[config.mk]
export PLATFORM = ihp-sg13g2
export DESIGN_NAME = fp_mul_pipe
export DESIGN_NICKNAME = d
export VERILOG_FILES = /design/src/rtl/fp_pkg.sv /design/src/rtl/fp_round_pack.sv /design/src/rtl/fp_mul_pipe.sv
export SDC_FILE = /design/constraint.sdc
export NUM_CORES = 1
export LEC_CHECK = 0
export BUFFER_PORTS_ARGS = -buffer_cell sg13g2_buf_2
export CAP_MARGIN = 20
export CORE_MARGIN = 22
export CORE_UTILIZATION = 41
export DETAILED_ROUTE_END_ITERATION = 8
export PLACE_DENSITY = 0.57
export REMOVE_ABC_BUFFERS = 1
export SLEW_MARGIN = 20
export SYNTH_ARGS = -nofsm -noshare
export SYNTH_HDL_FRONTEND = slang
export SYNTH_SLANG_ARGS = --single-unit
[constraint.sdc]
create_clock -name clk -period 3.7 [get_ports clk]
set_input_delay 1.11 -clock clk [delete_from_list [all_inputs] [get_ports clk]]
set_output_delay 1.11 -clock clk [all_outputs]
set_load 0.02 [all_outputs]
[src/rtl/fp_pkg.sv]
// fp_pkg: types and helpers shared by the pipelined floating-point units.
// Formats are generic in exponent/fraction width; bfloat16 is the default.
package fp_pkg;

   typedef enum logic [1:0] {
      FP_ZERO = 2'd0,
      FP_NORM = 2'd1,
      FP_INF  = 2'd2,
      FP_NAN  = 2'd3
   } fp_class_e;

   localparam int FLAG_INVALID   = 3;
   localparam int FLAG_OVERFLOW  = 2;
   localparam int FLAG_UNDERFLOW = 1;
   localparam int FLAG_INEXACT   = 0;

   function automatic int fp_bias(input int exp_w);
      return (1 << (exp_w - 1)) - 1;
   endfunction

   // Quiet NaN with only the top fraction bit set; caller truncates to W.
   function automatic logic [63:0] fp_qnan(input int exp_w, input int man_w);
      logic [63:0] w_q;
      w_q = ((64'd1 << exp_w) - 64'd1) << man_w;
      w_q = w_q | (64'd1 << (man_w - 1));
      return w_q;
   endfunction

   function automatic fp_class_e fp_classify(input logic exp_zero,
                                             input logic exp_ones,
                                             input logic frac_zero);
      fp_class_e w_c;
      if (exp_zero)
         w_c = FP_ZERO;
      else if (exp_ones)
         w_c = frac_zero ? FP_INF : FP_NAN;
      else
         w_c = FP_NORM;
      return w_c;
   endfunction

endpackage

[src/rtl/fp_round_pack.sv]
// fp_round_pack: round-to-nearest-even, range check and packing.
// Purely combinational so it can sit in the last stage of mul or add.
module fp_round_pack
   import fp_pkg::*;
#(
   parameter int EXP_W = 8,
   parameter int MAN_W = 7
) (
   input  logic                      i_sign,
   input  logic signed [EXP_W+1:0]   i_exp,
   input  logic [MAN_W:0]            i_mant,
   input  logic                      i_guard,
   input  logic                      i_sticky,
   input  fp_class_e                 i_cls,
   output logic [EXP_W+MAN_W:0]      o_word,
   output logic [3:0]                o_flags
);

   localparam int W = 1 + EXP_W + MAN_W;
   localparam logic [EXP_W-1:0] EXP_ONES = '1;
   localparam logic [W-1:0] QNAN = W'(fp_qnan(EXP_W, MAN_W));
   localparam logic signed [EXP_W+1:0] EXP_MAX = {2'b00, EXP_ONES};
   localparam logic signed [EXP_W+1:0] EXP_ZERO = '0;

   logic                    w_round_up;
   logic [MAN_W+1:0]        w_sum;
   logic                    w_carry;
   logic [MAN_W-1:0]        w_frac;
   logic signed [EXP_W+1:0] w_exp;
   logic                    w_inexact;

   assign w_round_up = i_guard & (i_sticky | i_mant[0]);
   assign w_sum      = {1'b0, i_mant} + {{(MAN_W+1){1'b0}}, w_round_up};
   assign w_carry    = w_sum[MAN_W+1];
   // A carry leaves 10..0, so the shifted fraction is all zeros.
   assign w_frac     = w_carry ? w_sum[MAN_W:1] : w_sum[MAN_W-1:0];
   assign w_exp      = i_exp + $signed({{(EXP_W+1){1'b0}}, w_carry});
   assign w_inexact  = i_guard | i_sticky;

   always_comb begin
      o_word  = '0;
      o_flags = '0;
      unique case (i_cls)
         FP_NAN: begin
            o_word                = QNAN;
            o_flags[FLAG_INVALID] = 1'b1;
         end
         FP_INF: begin
            o_word = {i_sign, EXP_ONES, {MAN_W{1'b0}}};
         end
         FP_ZERO: begin
            o_word = {i_sign, {(EXP_W+MAN_W){1'b0}}};
         end
         default: begin
            if (w_exp >= EXP_MAX) begin
               o_word                 = {i_sign, EXP_ONES, {MAN_W{1'b0}}};
               o_flags[FLAG_OVERFLOW] = 1'b1;
               o_flags[FLAG_INEXACT]  = 1'b1;
            end else if (w_exp <= EXP_ZERO) begin
               o_word                  = {i_sign, {(EXP_W+MAN_W){1'b0}}};
               o_flags[FLAG_UNDERFLOW] = 1'b1;
               o_flags[FLAG_INEXACT]   = 1'b1;
            end else begin
               o_word                = {i_sign, w_exp[EXP_W-1:0], w_frac};
               o_flags[FLAG_INEXACT] = w_inexact;
            end
         end
      endcase
   end

endmodule

[src/rtl/fp_mul_pipe.sv]
// fp_mul_pipe: three-stage floating-point multiplier, valid/ready stream.
// One global enable stalls every stage together; only valid bits reset.
module fp_mul_pipe
   import fp_pkg::*;
#(
   parameter int EXP_W = 8,
   parameter int MAN_W = 7
) (
   input  logic                  clk,
   input  logic                  rst,
   input  logic                  in_valid,
   output logic                  in_ready,
   input  logic [EXP_W+MAN_W:0]  in_a,
   input  logic [EXP_W+MAN_W:0]  in_b,
   output logic                  out_valid,
   input  logic                  out_ready,
   output logic [EXP_W+MAN_W:0]  out_result,
   output logic [3:0]            out_flags
);

   localparam int W = 1 + EXP_W + MAN_W;
   localparam int P = 2 * MAN_W + 2;
   localparam int BIAS_I = fp_bias(EXP_W);
   localparam logic signed [EXP_W+1:0] BIAS = BIAS_I[EXP_W+1:0];

   logic w_adv;
   logic r1_valid, r2_valid, r3_valid;

   logic                    w_sa, w_sb;
   logic [EXP_W-1:0]        w_ea, w_eb;
   logic [MAN_W-1:0]        w_fa, w_fb;
   fp_class_e               w_ca, w_cb, w_cls1;
   logic signed [EXP_W+1:0] w_esum;

   logic                    r1_sign;
   fp_class_e               r1_cls;
   logic signed [EXP_W+1:0] r1_exp;
   logic [MAN_W:0]          r1_ma, r1_mb;
   logic [P-1:0]            w_prod;

   logic                    r2_sign;
   fp_class_e               r2_cls;
   logic signed [EXP_W+1:0] r2_exp;
   logic [P-1:0]            r2_prod;

   logic                    w_shift;
   logic signed [EXP_W+1:0] w_exp3;
   logic [MAN_W:0]          w_mant3;
   logic                    w_guard, w_sticky;
   logic [W-1:0]            w_word;
   logic [3:0]              w_flags;
   logic [W-1:0]            r3_word;
   logic [3:0]              r3_flags;

   assign w_adv    = !r3_valid || out_ready;
   assign in_ready = w_adv;

   assign {w_sa, w_ea, w_fa} = in_a;
   assign {w_sb, w_eb, w_fb} = in_b;
   assign w_ca = fp_classify(w_ea == '0, &w_ea, w_fa == '0);
   assign w_cb = fp_classify(w_eb == '0, &w_eb, w_fb == '0);
   assign w_esum = $signed({2'b00, w_ea}) + $signed({2'b00, w_eb}) - BIAS;

   always_comb begin
      w_cls1 = FP_NORM;
      if (w_ca == FP_NAN || w_cb == FP_NAN ||
          (w_ca == FP_INF && w_cb == FP_ZERO) ||
          (w_ca == FP_ZERO && w_cb == FP_INF))
         w_cls1 = FP_NAN;
      else if (w_ca == FP_INF || w_cb == FP_INF)
         w_cls1 = FP_INF;
      else if (w_ca == FP_ZERO || w_cb == FP_ZERO)
         w_cls1 = FP_ZERO;
   end

   assign w_prod = {{(MAN_W+1){1'b0}}, r1_ma} * {{(MAN_W+1){1'b0}}, r1_mb};

   // Product lies in [1,4); the MSB picks which window holds the mantissa.
   assign w_shift = r2_prod[P-1];
   assign w_exp3  = r2_exp + $signed({{(EXP_W+1){1'b0}}, w_shift});

   always_comb begin
      if (w_shift) begin
         w_mant3  = r2_prod[P-1 -: MAN_W+1];
         w_guard  = r2_prod[MAN_W];
         w_sticky = |r2_prod[MAN_W-1:0];
      end else begin
         w_mant3  = r2_prod[P-2 -: MAN_W+1];
         w_guard  = r2_prod[MAN_W-1];
         w_sticky = |r2_prod[MAN_W-2:0];
      end
   end

   fp_round_pack #(
      .EXP_W (EXP_W),
      .MAN_W (MAN_W)
   ) u_round_pack (
      .i_sign   (r2_sign),
      .i_exp    (w_exp3),
      .i_mant   (w_mant3),
      .i_guard  (w_guard),
      .i_sticky (w_sticky),
      .i_cls    (r2_cls),
      .o_word   (w_word),
      .o_flags  (w_flags)
   );

   always_ff @(posedge clk or posedge rst) begin
      if (rst) begin
         r1_valid <= 1'b0;
         r2_valid <= 1'b0;
         r3_valid <= 1'b0;
      end else if (w_adv) begin
         r1_valid <= in_valid;
         r2_valid <= r1_valid;
         r3_valid <= r2_valid;
      end
   end

   always_ff @(posedge clk) begin
      if (w_adv) begin
         r1_sign  <= w_sa ^ w_sb;
         r1_cls   <= w_cls1;
         r1_exp   <= w_esum;
         r1_ma    <= {1'b1, w_fa};
         r1_mb    <= {1'b1, w_fb};
         r2_sign  <= r1_sign;
         r2_cls   <= r1_cls;
         r2_exp   <= r1_exp;
         r2_prod  <= w_prod;
         r3_word  <= w_word;
         r3_flags <= w_flags;
      end
   end

   // Data registers are not reset, so mask them while nothing is valid.
   assign out_valid  = r3_valid;
   assign out_result = r3_valid ? r3_word : '0;
   assign out_flags  = r3_valid ? r3_flags : '0;

endmodule

==> out/results.ini, run 1 <==
[critical_path]
path_class = flip-flop to flip-flop
r2r_end = r2_prod[14]
crit_path_frequent_cell = xnor2_1
r2r_slack_ns = 0.44
r2r_start = r1_ma[1]
arrival_ns = 3.44
path_max_fanout = 8
required_ns = 3.88
path_cells = buf_1 -> and2_2 -> nor2_2 -> a221oi_1 -> xnor2_1 -> xnor2_1 -> xnor2_1 -> nor2_1 -> a21o_1 -> a22oi_1 -> nand4_1 -> o21ai_1 -> nand4_1 -> a221oi_1 -> and4_1 -> nor3_2
critPathMaxStageDelay_ns = 0.34
r2r_cells = 16
start_kind = flip-flop
cpMaxStageDelayCell = a221oi_1
endpoint_kind = flip-flop

[placement]
place_congestion = 0.503
numPortBuffers = 57
dpl.cell_count = 1235
hpwl_um = 22700
place_area_um2 = 14900
place_ws_ns = 0.444

[sta]
layout_min_cycle_time_ns = 3.26
finalWorstSetupSlack_ns = 0.445
fin_crit_sh_pct = 88.0
slew_viol_final = 0
skew_ns = 0.0133
slew_headroom_pct = 83.5
timing_hold_violations_final = 0
fanout_violations = 1
timing.fmax_mhz = 307
worst_slew_pin_slew_ns = 0.413
grt_setup_unrepaired = false
setup_viol = 0

[die]
io_pins = 58
coreArea_um2 = 34600
fp.dieH_um = 231
initial_core_util_pct = 41.4
dieWidth_um = 231
row_count = 49
n_tap_cell = 0
die_area_um2 = 53300

[cells_and_area]
syn2layout_area_growth_pct = 9.60
antennaDiodeCount = 0
postLayoutCoreUtil_pct = 45.4
final_nets = 1290
fillers = 2204
drive_above_1_share_pct = 7.10
stdcell_area_um2 = 15700
stdcell_count = 1253

[clock_network]
cts_inserted_buffers = 17
cts_root_buffer = buf_8
clkTransAtPathRegs_ns = 0.03
post-cts-setup-buffers = 0
cts_resized = 0
cts_max_path_buffers = 2
insertion_delay_ns = 0.30
cts_htree_levels = 4
cts_sinks = 79
ctsHoldBuffers = 0
cts_tree = done

[min_path]
hp-start = r1_exp[8]
hp-class = flip-flop to flip-flop
hold_path_depth = 2
hold-path-endpoint = r2_exp[8]

[power]
power.density_nw_per_um2 = 349
p_leak_uw = 1.24
peakVddDrop_mv = 17.4
p_total_uw = 5480

[outcome]
status = complete, but fails checks
violations = fanout limit

[yosys]
ys_ff_latch = 79
synth_flop_cell = dfrbpq_1
yosys.area.top_type = dfrbpq_1
synth.distinct_cells = 36
syn_area_um2 = 14300
netlist_instances = 1117
yosys_warnings = 1
synth.area.top_cells = dfrbpq_1 27%, o21ai_1 7.6%, nand2_1 7.1%
avgSynthCellArea_um2 = 12.8
synth_top_area_share_pct = 27.0
yosysSeqAreaShare_pct = 27.0

[global_routing]
grt_pass1_wl_um = 45700
gr-total-overflow = 0
grt.total_usage_pct = 7.04
first_global_vias = 7719
antenna_found_initial = 0
grt_max_degree = 17

[detailed_routing]
wl_per_cell_um = 22.2
routed_wl_um = 27800
dr.pass1.iters = 5
ant_nets = 0
dr_wl_metal3_um = 13100
remaining_drc_errors = 0
wl_metal2_um = 14100
wl_metal4_um = 645
drt-initial-drc-count = 386
vias_per_cell = 6.10
vias = 7647

[run]
max-cap-violations = 0

## cell families (layout without fill, tap and decap cells)
family	count (synthesis)	after routing	share of synthesized area (%)
compound gates	309	309	22.1
flops	79	79	27.0
other cells	1	76	0.0507
simple gates	464	464	28.1
mux	33	33	4.32
xor+xnor	94	94	9.53
buf+inv	137	198	8.88
## power breakdown
| group | total, µW | internal, µW | switching, µW |
|---|---|---|---|
| logic | 2800 | 1210 | 1590 |
| registers | 1730 | 1560 | 169 |
| clock network | 945 | 648 | 296 |
## routing by layer
metal	track usage, %	up-vias	part of all wire [%]
Metal5	0	-	0
Metal4	0	0	2.3
Metal3	12.0	121	47
Metal2	16.6	3415	51
Metal1	-	4111	-
## worst max-delay path: cells and delay by family, from the launching register on
family | cells | cell delay [ns]
AO/OA/AOI/OAI | 5 | 1.06
XOR/XNOR | 3 | 0.61
buffers and inverters | 1 | 0.18
flip-flops | 1 | 0.25
AND/OR/NAND/NOR | 7 | 1.04
## layout by cell type, fill, tap and decap left out, types with 4 or more instances in the layout
cell type / n
and4_1: 6
xnor2_1: 67
mux2_1: 32
nand3b_1: 9
nor3_1: 19
a22oi_1: 29
dfrbpq_1: 79
nor2_1: 72
nor2b_1: 34
a21o_1: 36
nand2b_1: 28
a21oi_1: 92
inv_1: 38
nor4_1: 16
or2_1: 20
a221oi_1: 30
and2_1: 44
buf_2: 60
xor2_1: 27
buf_1: 83
nand2_2: 4
tiehi: 76
o21ai_1: 120
buf_16: 16
nand3_1: 35
nand2_1: 141
and3_1: 7
nand4_1: 20
## Yosys cell counts (9+ instances only)
cell type  number
nand2_1       141
buf_8          16
buf_2          18
mux2_1         32
xnor2_1        67
nand3_1        35
and2_1         44
xor2_1         27
a22oi_1        29
a21oi_1        92
nor3_1         19
buf_1          59
a221oi_1       30
nor2_1         72
a21o_1         36
or2_1          20
nor2b_1        34
o21ai_1       120
dfrbpq_1       79
nor4_1         16
nand3b_1        9
nand4_1        20
inv_1          37
nand2b_1       28
## how the worst max path moves through the flow
stage | start | endpoint | slack, ns | cells past startpoint
floorplan | out_ready | in_ready | -0.72 | 2
global placement | r1_ma[3] | r2_prod[14] | 0.53 | 16
detailed placement | r1_ma[1] | r2_prod[14] | 0.44 | 16
CTS | r1_ma[1] | r2_prod[14] | 0.46 | 16
global route | r1_ma[1] | r2_prod[13] | 0.09 | 16
finish | r1_ma[1] | r2_prod[14] | 0.44 | 16
## registers in the layout, summed over array words and instances (netlist names)
signal     flops
r2_sign        1
r1_mb          7
r3_flags       4
r2_valid       1
r1_cls         2
r2_cls         2
r1_valid       1
r3_word       16
r2_exp        10
r1_ma          7
out_valid      1
r1_sign        1
r2_prod       16
r1_exp        10
## per-stage QoR
step	TNS, ns	hold slack (ns)
final	0	0.282
after detailed placement	0	0.276
after CTS	0	0.281
after global placement	0	0.270
after global routing	0	0.289
after floorplan	-2.36	0.261
## final cells by class
class / instances / area (µm²) / share of cell area, %
tie: 76 / 552 / 3.51
timing repair buffer: 143 / 1150 / 7.31
clock buffer: 17 / 749 / 4.77
inverter: 37 / 201 / 1.28
multi-input combinational: 900 / 9170 / 58.4
sequential: 79 / 3870 / 24.7
clock inverter: 1 / 5.44 / 0.0347
(Power assumes the default switching activity.)
==> run 2: changes to the inputs <==
- GPL_TIMING_DRIVEN: unset -> 0
==> run 2 against run 1 <==
Effect of this change:
- the run still ends with fanout limit unresolved
- core utilization is 0.63 points higher
- critical endpoint unchanged
- sequential cell count did not move
- die area unchanged
- power is 2.1% higher
- via count grew 4.4%
- design area increased by 1.4%
- routed wire length rose by 11%
- register-to-register slack worse by 0.24 ns
- largest power group unchanged
- combinational power is 5% higher
- global-route usage is 0.56 points higher
- clock-buffer cell count is the same
==> out/results.ini, run 2 (same netlist as run 1, synthesis figures left out) <==
[min_path]
hold_path_depth = 2  ; unchanged
hp-start = r1_exp[1]
hold-path-endpoint = r2_exp[1]
hp-class = flip-flop to flip-flop

[global_routing]
first_global_vias = 7996  ; +3.6%
grt_max_degree = 17  ; unchanged
antenna_found_initial = 0  ; unchanged
grt_pass1_wl_um = 48700  ; +6.7%
gr-total-overflow = 0  ; unchanged
grt.total_usage_pct = 7.60  ; +0.56 points

[power]
p_sw_share_pct = 38.1  ; +0.57 points
p_total_uw = 5600  ; +2.1%
p_switching_uw = 2130  ; +3.7%
power.density_nw_per_um2 = 352  ; +0.74%
peakVddDrop_mv = 19.0  ; +9.0%
power.internal_uw = 3460  ; +1.2%
p_comb_share_pct = 52.7  ; +1.5 points
clockPowerShare_pct = 16.8  ; -0.4 points
p_leak_uw = 1.23  ; -0.61%
pwr-share-seq_pct = 30.5  ; -1.1 points

[placement]
place_area_um2 = 15100  ; +0.94%
numPortBuffers = 57  ; unchanged
hpwl_um = 24700  ; +8.6%
place_congestion = 0.500  ; -0.70%

[die]
io_pins = 58  ; unchanged
die_area_um2 = 53300  ; unchanged
dieWidth_um = 231  ; unchanged
fp.dieH_um = 231  ; unchanged
row_count = 49  ; unchanged
coreArea_um2 = 34600  ; unchanged
n_tap_cell = 0  ; unchanged
initial_core_util_pct = 41.4  ; unchanged

[cells_and_area]
mostFrequentLayoutCells = 141 x nand2_1, 120 x o21ai_1, 107 x buf_1
fillers = 2195  ; -0.41%
stdcell_area_um2 = 15900  ; +1.4%
syn2layout_area_growth_pct = 11.1
final_common_cell = nand2_1
regArea_um2 = 3870  ; unchanged
antennaDiodeCount = 0  ; unchanged
multi_input_area_um2 = 9170  ; unchanged
final_nets = 1319  ; +2.2%
reg_top3 = r2_prod (16), r3_word (16)
drive_above_1_share_pct = 7.33  ; +0.23 points

[detailed_routing]
remaining_drc_errors = 0  ; unchanged
routed_wl_um = 30800  ; +11%
wl_per_cell_um = 24.0  ; +8.1%
drt-initial-drc-count = 503  ; +30%
dr.pass1.iters = 5  ; unchanged
vias_per_cell = 6.23  ; +2.0%
ant_nets = 0  ; unchanged
vias = 7982  ; +4.4%

[clock_network]
cts_max_path_buffers = 2  ; unchanged
cts_sinks = 79  ; unchanged
cts_htree_levels = 4  ; unchanged
insertion_delay_ns = 0.31  ; about the same
cts_inserted_buffers = 17  ; unchanged
cts_tree = done
clkTransAtPathRegs_ns = 0.03  ; about the same
cts_root_buffer = buf_8

[sta]
fin_tns_setup_ns = 0  ; unchanged
skew_ns = 0.00875  ; -0.00455 ns
setup_viol = 0  ; unchanged
slew_viol_final = 0  ; unchanged
timing_hold_violations_final = 0  ; unchanged
worst_slew_pin_slew_ns = 0.460  ; +0.0471 ns
timing.fmax_mhz = 286  ; -6.8%
grt_setup_unrepaired = false
fin_crit_sh_pct = 94.4  ; +6.4 points
slew_headroom_pct = 81.7  ; -1.9 points
fanout_violations = 1  ; unchanged
layout_min_cycle_time_ns = 3.49  ; +0.238 ns

[outcome]
violations = fanout limit
status = complete, but fails checks

[critical_path]
path_class = flip-flop to flip-flop
path_delay_family = simple AND/OR/NAND/NOR gates
r2r_slack_ns = 0.21  ; -0.24 ns
cpMaxStageDelayCell = o21ai_1
path_buf_inv = 6  ; +5
endpoint_kind = flip-flop
required_ns = 3.88  ; about the same
arrival_ns = 3.67  ; +0.23 ns
start_kind = flip-flop
r2r_start = r1_mb[5]
path_max_fanout = 8  ; unchanged
path_depth = 20  ; +4
path_cells = buf_1 -> buf_1 -> inv_1 -> buf_1 -> nor4_1 -> nor3_1 -> o21ai_1 -> o21ai_1 -> buf_2 -> or2_1 -> a21o_1 -> and4_1 -> nor4_1 -> a21o_1 -> a21o_1 -> nand4_1 -> a221oi_1 -> buf_2 -> and4_1 -> nor3_2
r2r_end = r2_prod[14]
critPathMaxStageDelay_ns = 0.29  ; -0.05 ns
r2r_cells = 20  ; +4

[run]
max-cap-violations = 0  ; unchanged

[run 2: cell types whose count changed in the layout (fill, tap and decap cells not counted), sizes merged]
cell / before / now
buf: 160 / 189
[run 2: power by group through the flow]
stage          registers, µW  logic (µW)  clock network (µW)
6_report                1700        2950                 941
5_1_grt                 1740        3290                 994
4_1_cts                 1710        2910                 958
3_5_place_dp            1720        2880                   0
3_3_place_gp            1870        2620                   0
2_1_floorplan           1770        2150                   0
[run 2: cell type report]
type / instances / share of cell area, %
multi-input cells: 900 / 57.6
repair buffers: 172 / 8.59
flip-flops and latches: 79 / 24.3
clock buffers: 17 / 4.71
tie cells: 76 / 3.47
inverters: 37 / 1.27
clock inverters: 1 / 0.0342
[run 2: timing repair]
action / 4_1_cts / 5_1_grt
hold buffers: 0 / 0
pin swaps: 1 / 3
setup endpoints to repair: 2 / 5
gates resized for setup: 4 / 1
gates cloned: 0 / 0
setup buffers: 1 / 9
hold endpoints to repair: 0 / 0
[run 2: worst max path at each step]
stage | slack [ns] | to | start
after floorplan | -0.72 | in_ready | out_ready
after detailed placement | -0.22 | in_ready | out_ready
after global placement | -2.51 | in_ready | out_ready
final | 0.21 | r2_prod[14] | r1_mb[5]
after CTS | 0.02 | in_ready | out_ready
after global routing | 0.05 | r2_prod[14] | r1_mb[5]
[run 2: worst register-to-register path, stage delays in order (launching register included)]
cell      delay (ns)
dfrbpq_1        0.21
buf_1           0.22
buf_1           0.23
inv_1           0.09
buf_1           0.20
nor4_1          0.21
nor3_1          0.09
o21ai_1         0.29
o21ai_1         0.15
buf_2           0.13
or2_1           0.11
a21o_1          0.13
and4_1          0.11
nor4_1          0.28
a21o_1          0.20
a21o_1          0.09
nand4_1         0.10
a221oi_1        0.18
buf_2           0.16
and4_1          0.17
nor3_2          0.04
[run 2: through the flow]
stage               instances  hold slack, ns  worst slack, ns  util [%]
finish                   1282           0.280            0.207      46.0
global route             1282           0.294           0.0542      46.0
CTS                      1274           0.281           0.0157      45.8
detailed placement       1255           0.273           -0.218      43.6
global placement         1149           0.273            -2.51      41.4
floorplan                1092           0.261           -0.720         -
[run 2: routing by layer]
layer | GRT usage (%) | routed length, µm | up-vias | share of wire, %
Metal2 | 18.7 | 16100 | 3621 | 52
Metal4 | 0.0981 | 841 | 6 | 2.7
Metal3 | 12.3 | 13800 | 181 | 45
Metal1 | - | - | 4174 | -
Metal5 | 0 | 36 | - | 0.12
==> run 3: changes to the inputs <==
- CORE_MARGIN: 22 -> unset
==> run 3 against run 2 <==
Effect of this change:
- the flow still finishes with violations (fanout limit)
- maximum frequency rose by 2.9%
- global-route usage rose by 0.60 points
- clock power rose by 0.7%
- core utilization rose by 0.20 points
- non-clock buffer count rose by 1
- sequential cell count did not move
- die area fell by 7.6%
- clock skew rose by 0.00067 ns
- worst setup slack improved by 0.097 ns
- worst hold slack got worse by 0.010 ns
- combinational power barely moved
- sequential share of layout area barely moved
- critical endpoint unchanged
- highest routed layer is now Metal4
==> out/results.ini, run 3 (same netlist as run 1, synthesis figures left out) <==
[global_routing]
antenna_found_initial = 0  ; unchanged
grt_max_degree = 17  ; unchanged
grt.total_usage_pct = 8.20  ; +0.60 points
gr-total-overflow = 0  ; unchanged
grt_pass1_wl_um = 48000  ; -1.4%
first_global_vias = 7888  ; -1.4%

[die]
dieWidth_um = 222  ; -3.9%
coreArea_um2 = 34500  ; -0.26%
die_area_um2 = 49200  ; -7.6%
fp.dieH_um = 222  ; -3.9%
n_tap_cell = 0  ; unchanged
io_pins = 58  ; unchanged
initial_core_util_pct = 41.5  ; +0.11 points
row_count = 49  ; unchanged

[clock_network]
cts_inserted_buffers = 17  ; unchanged
cts_tree = done
cts_sinks = 79  ; unchanged
cts_root_buffer = buf_8
clkTransAtPathRegs_ns = 0.03  ; about the same
cts_max_path_buffers = 2  ; unchanged
ctsHoldBuffers = 0  ; unchanged
cts_htree_levels = 4  ; unchanged
insertion_delay_ns = 0.30  ; about the same

[critical_path]
endpoint = r2_prod[14]
crit_start = r1_ma[4]
start_kind = flip-flop
r2r_start = r1_ma[4]
r2r_end = r2_prod[14]
path_class = flip-flop to flip-flop
r2r_slack_ns = 0.30  ; +0.10 ns
arrival_ns = 3.57  ; -0.10 ns
path_max_fanout = 8  ; unchanged
r2r_cells = 20  ; unchanged
required_ns = 3.88  ; about the same
endpoint_kind = flip-flop

[cells_and_area]
syn2layout_area_growth_pct = 11.3
drive_above_1_share_pct = 7.17  ; -0.16 points
multi_input_area_um2 = 9190  ; +0.24%
mostFrequentLayoutCells = 141 x nand2_1, 120 x o21ai_1, 112 x buf_1
fillers = 2183  ; -0.55%
reg_top3 = r2_prod (16), r3_word (16)
final_nets = 1320  ; +0.076%
antennaDiodeCount = 0  ; unchanged
final_common_cell = nand2_1
regArea_um2 = 3870  ; unchanged
stdcell_count = 1283  ; +0.078%

[detailed_routing]
routed_wl_um = 30200  ; -1.7%
dr.pass1.iters = 5  ; unchanged
drt-initial-drc-count = 439  ; -13%
remaining_drc_errors = 0  ; unchanged
vias = 7872  ; -1.4%
wl_per_cell_um = 23.6  ; -1.8%
vias_per_cell = 6.14  ; -1.5%
ant_nets = 0  ; unchanged

[sta]
slew_headroom_pct = 77.1  ; -4.6 points
slew_viol_final = 0  ; unchanged
layout_min_cycle_time_ns = 3.40  ; -0.0972 ns
timing_hold_violations_final = 0  ; unchanged
finalWorstSetupSlack_ns = 0.304  ; +0.0972 ns
worst_slew_pin_slew_ns = 0.575  ; +0.115 ns
setup_viol = 0  ; unchanged
whs_ns = 0.270  ; -0.00996 ns
fin_tns_setup_ns = 0  ; unchanged
fin_crit_sh_pct = 91.8  ; -2.6 points
timing.fmax_mhz = 294  ; +2.9%
skew_ns = 0.00942  ; +0.000671 ns
fanout_violations = 1  ; unchanged

[placement]
place_congestion = 0.461  ; -7.8%
place_ws_ns = -0.00178  ; +0.216 ns
dpl.cell_count = 1257  ; +0.16%
numPortBuffers = 57  ; unchanged
hpwl_um = 24200  ; -1.7%

[power]
peakVddDrop_mv = 9.06  ; -52%
power.density_nw_per_um2 = 351  ; -0.20%
p_leak_uw = 1.22  ; -0.95%

[min_path]
hp-class = flip-flop to flip-flop

[outcome]
status = complete, but fails checks
violations = fanout limit

[run]
max-cap-violations = 0  ; unchanged

==> run 3: changes by cell type in the layout (fill, tap and decap cells not counted) <==
cell    change
nor4_2      +2
buf_1       +5
buf_2       -5
buf_4       +1
nor4_1      -2
==> run 3: worst max-delay path: stages (launching register included) <==
cell      delay [ns]
dfrbpq_1        0.24
buf_1           0.24
buf_1           0.18
buf_1           0.22
buf_1           0.21
nor2b_1         0.14
a21oi_1         0.05
o21ai_1         0.14
a21oi_1         0.14
and4_1          0.14
nor4_2          0.20
xnor2_1         0.20
or2_1           0.15
a21oi_1         0.15
a21oi_1         0.13
a21o_1          0.15
nand4_1         0.09
a221oi_1        0.16
buf_2           0.14
and4_1          0.17
nor3_2          0.04
==> run 3: repair_timing <==
| item | in CTS | in global routing |
|---|---|---|
| gates resized for setup | 0 | 2 |
| endpoints found under the setup margin | 0 | 4 |
| setup buffers | 0 | 8 |
==> run 3: stage by stage <==
stage                     total power, µW  util [%]  instance area, µm²
after CTS                            5570      45.9               15800
after floorplan                      3920         -               13800
after detailed placement             4590      43.8               15100
after global placement               4490      41.5               14300
final                                5590      46.2               15900
after global routing                 6020      46.2               15900
==> run 3: cell type report <==
class | count | share of cell area (%)
Multi-Input combinational cell | 900 | 57.7
Sequential cell | 79 | 24.3
Timing Repair Buffer | 173 | 8.60
Clock buffer | 17 | 4.70
Tie cell | 76 | 3.46
Inverter | 37 | 1.26
Clock inverter | 1 | 0.0341
==> run 3: worst min-delay path by stage <==
| stage | from | to | slack, ns | depth (start not counted) |
|---|---|---|---|---|
| 6_report | r1_exp[5] | r2_exp[5] | 0.27 | 2 |
| 5_1_grt | r1_exp[5] | r2_exp[5] | 0.26 | 2 |
| 4_1_cts | r1_exp[5] | r2_exp[5] | 0.25 | 2 |
| 3_5_place_dp | r1_exp[5] | r2_exp[5] | 0.27 | 2 |
| 3_3_place_gp | r2_valid | out_valid | 0.27 | 1 |
| 2_1_floorplan | r3_word[2] | r3_word[2] | 0.26 | 2 |
==> run 3: power breakdown <==
group          total (µW)  internal [µW]  switching (µW)
sequential           1700           1560             138
clock                 948            647             300
combinational        2950           1260            1690
==> run 3: per-layer routing <==
metal | track usage [%] | part of all wire (%) | wire [µm] | vias up
Metal4 | 0.0982 | 3.4 | 1030 | 0
Metal5 | 0 | 0 | 0 | -
Metal2 | 19.8 | 51 | 15400 | 3532
Metal1 | - | - | - | 4180
Metal3 | 13.5 | 46 | 13800 | 160
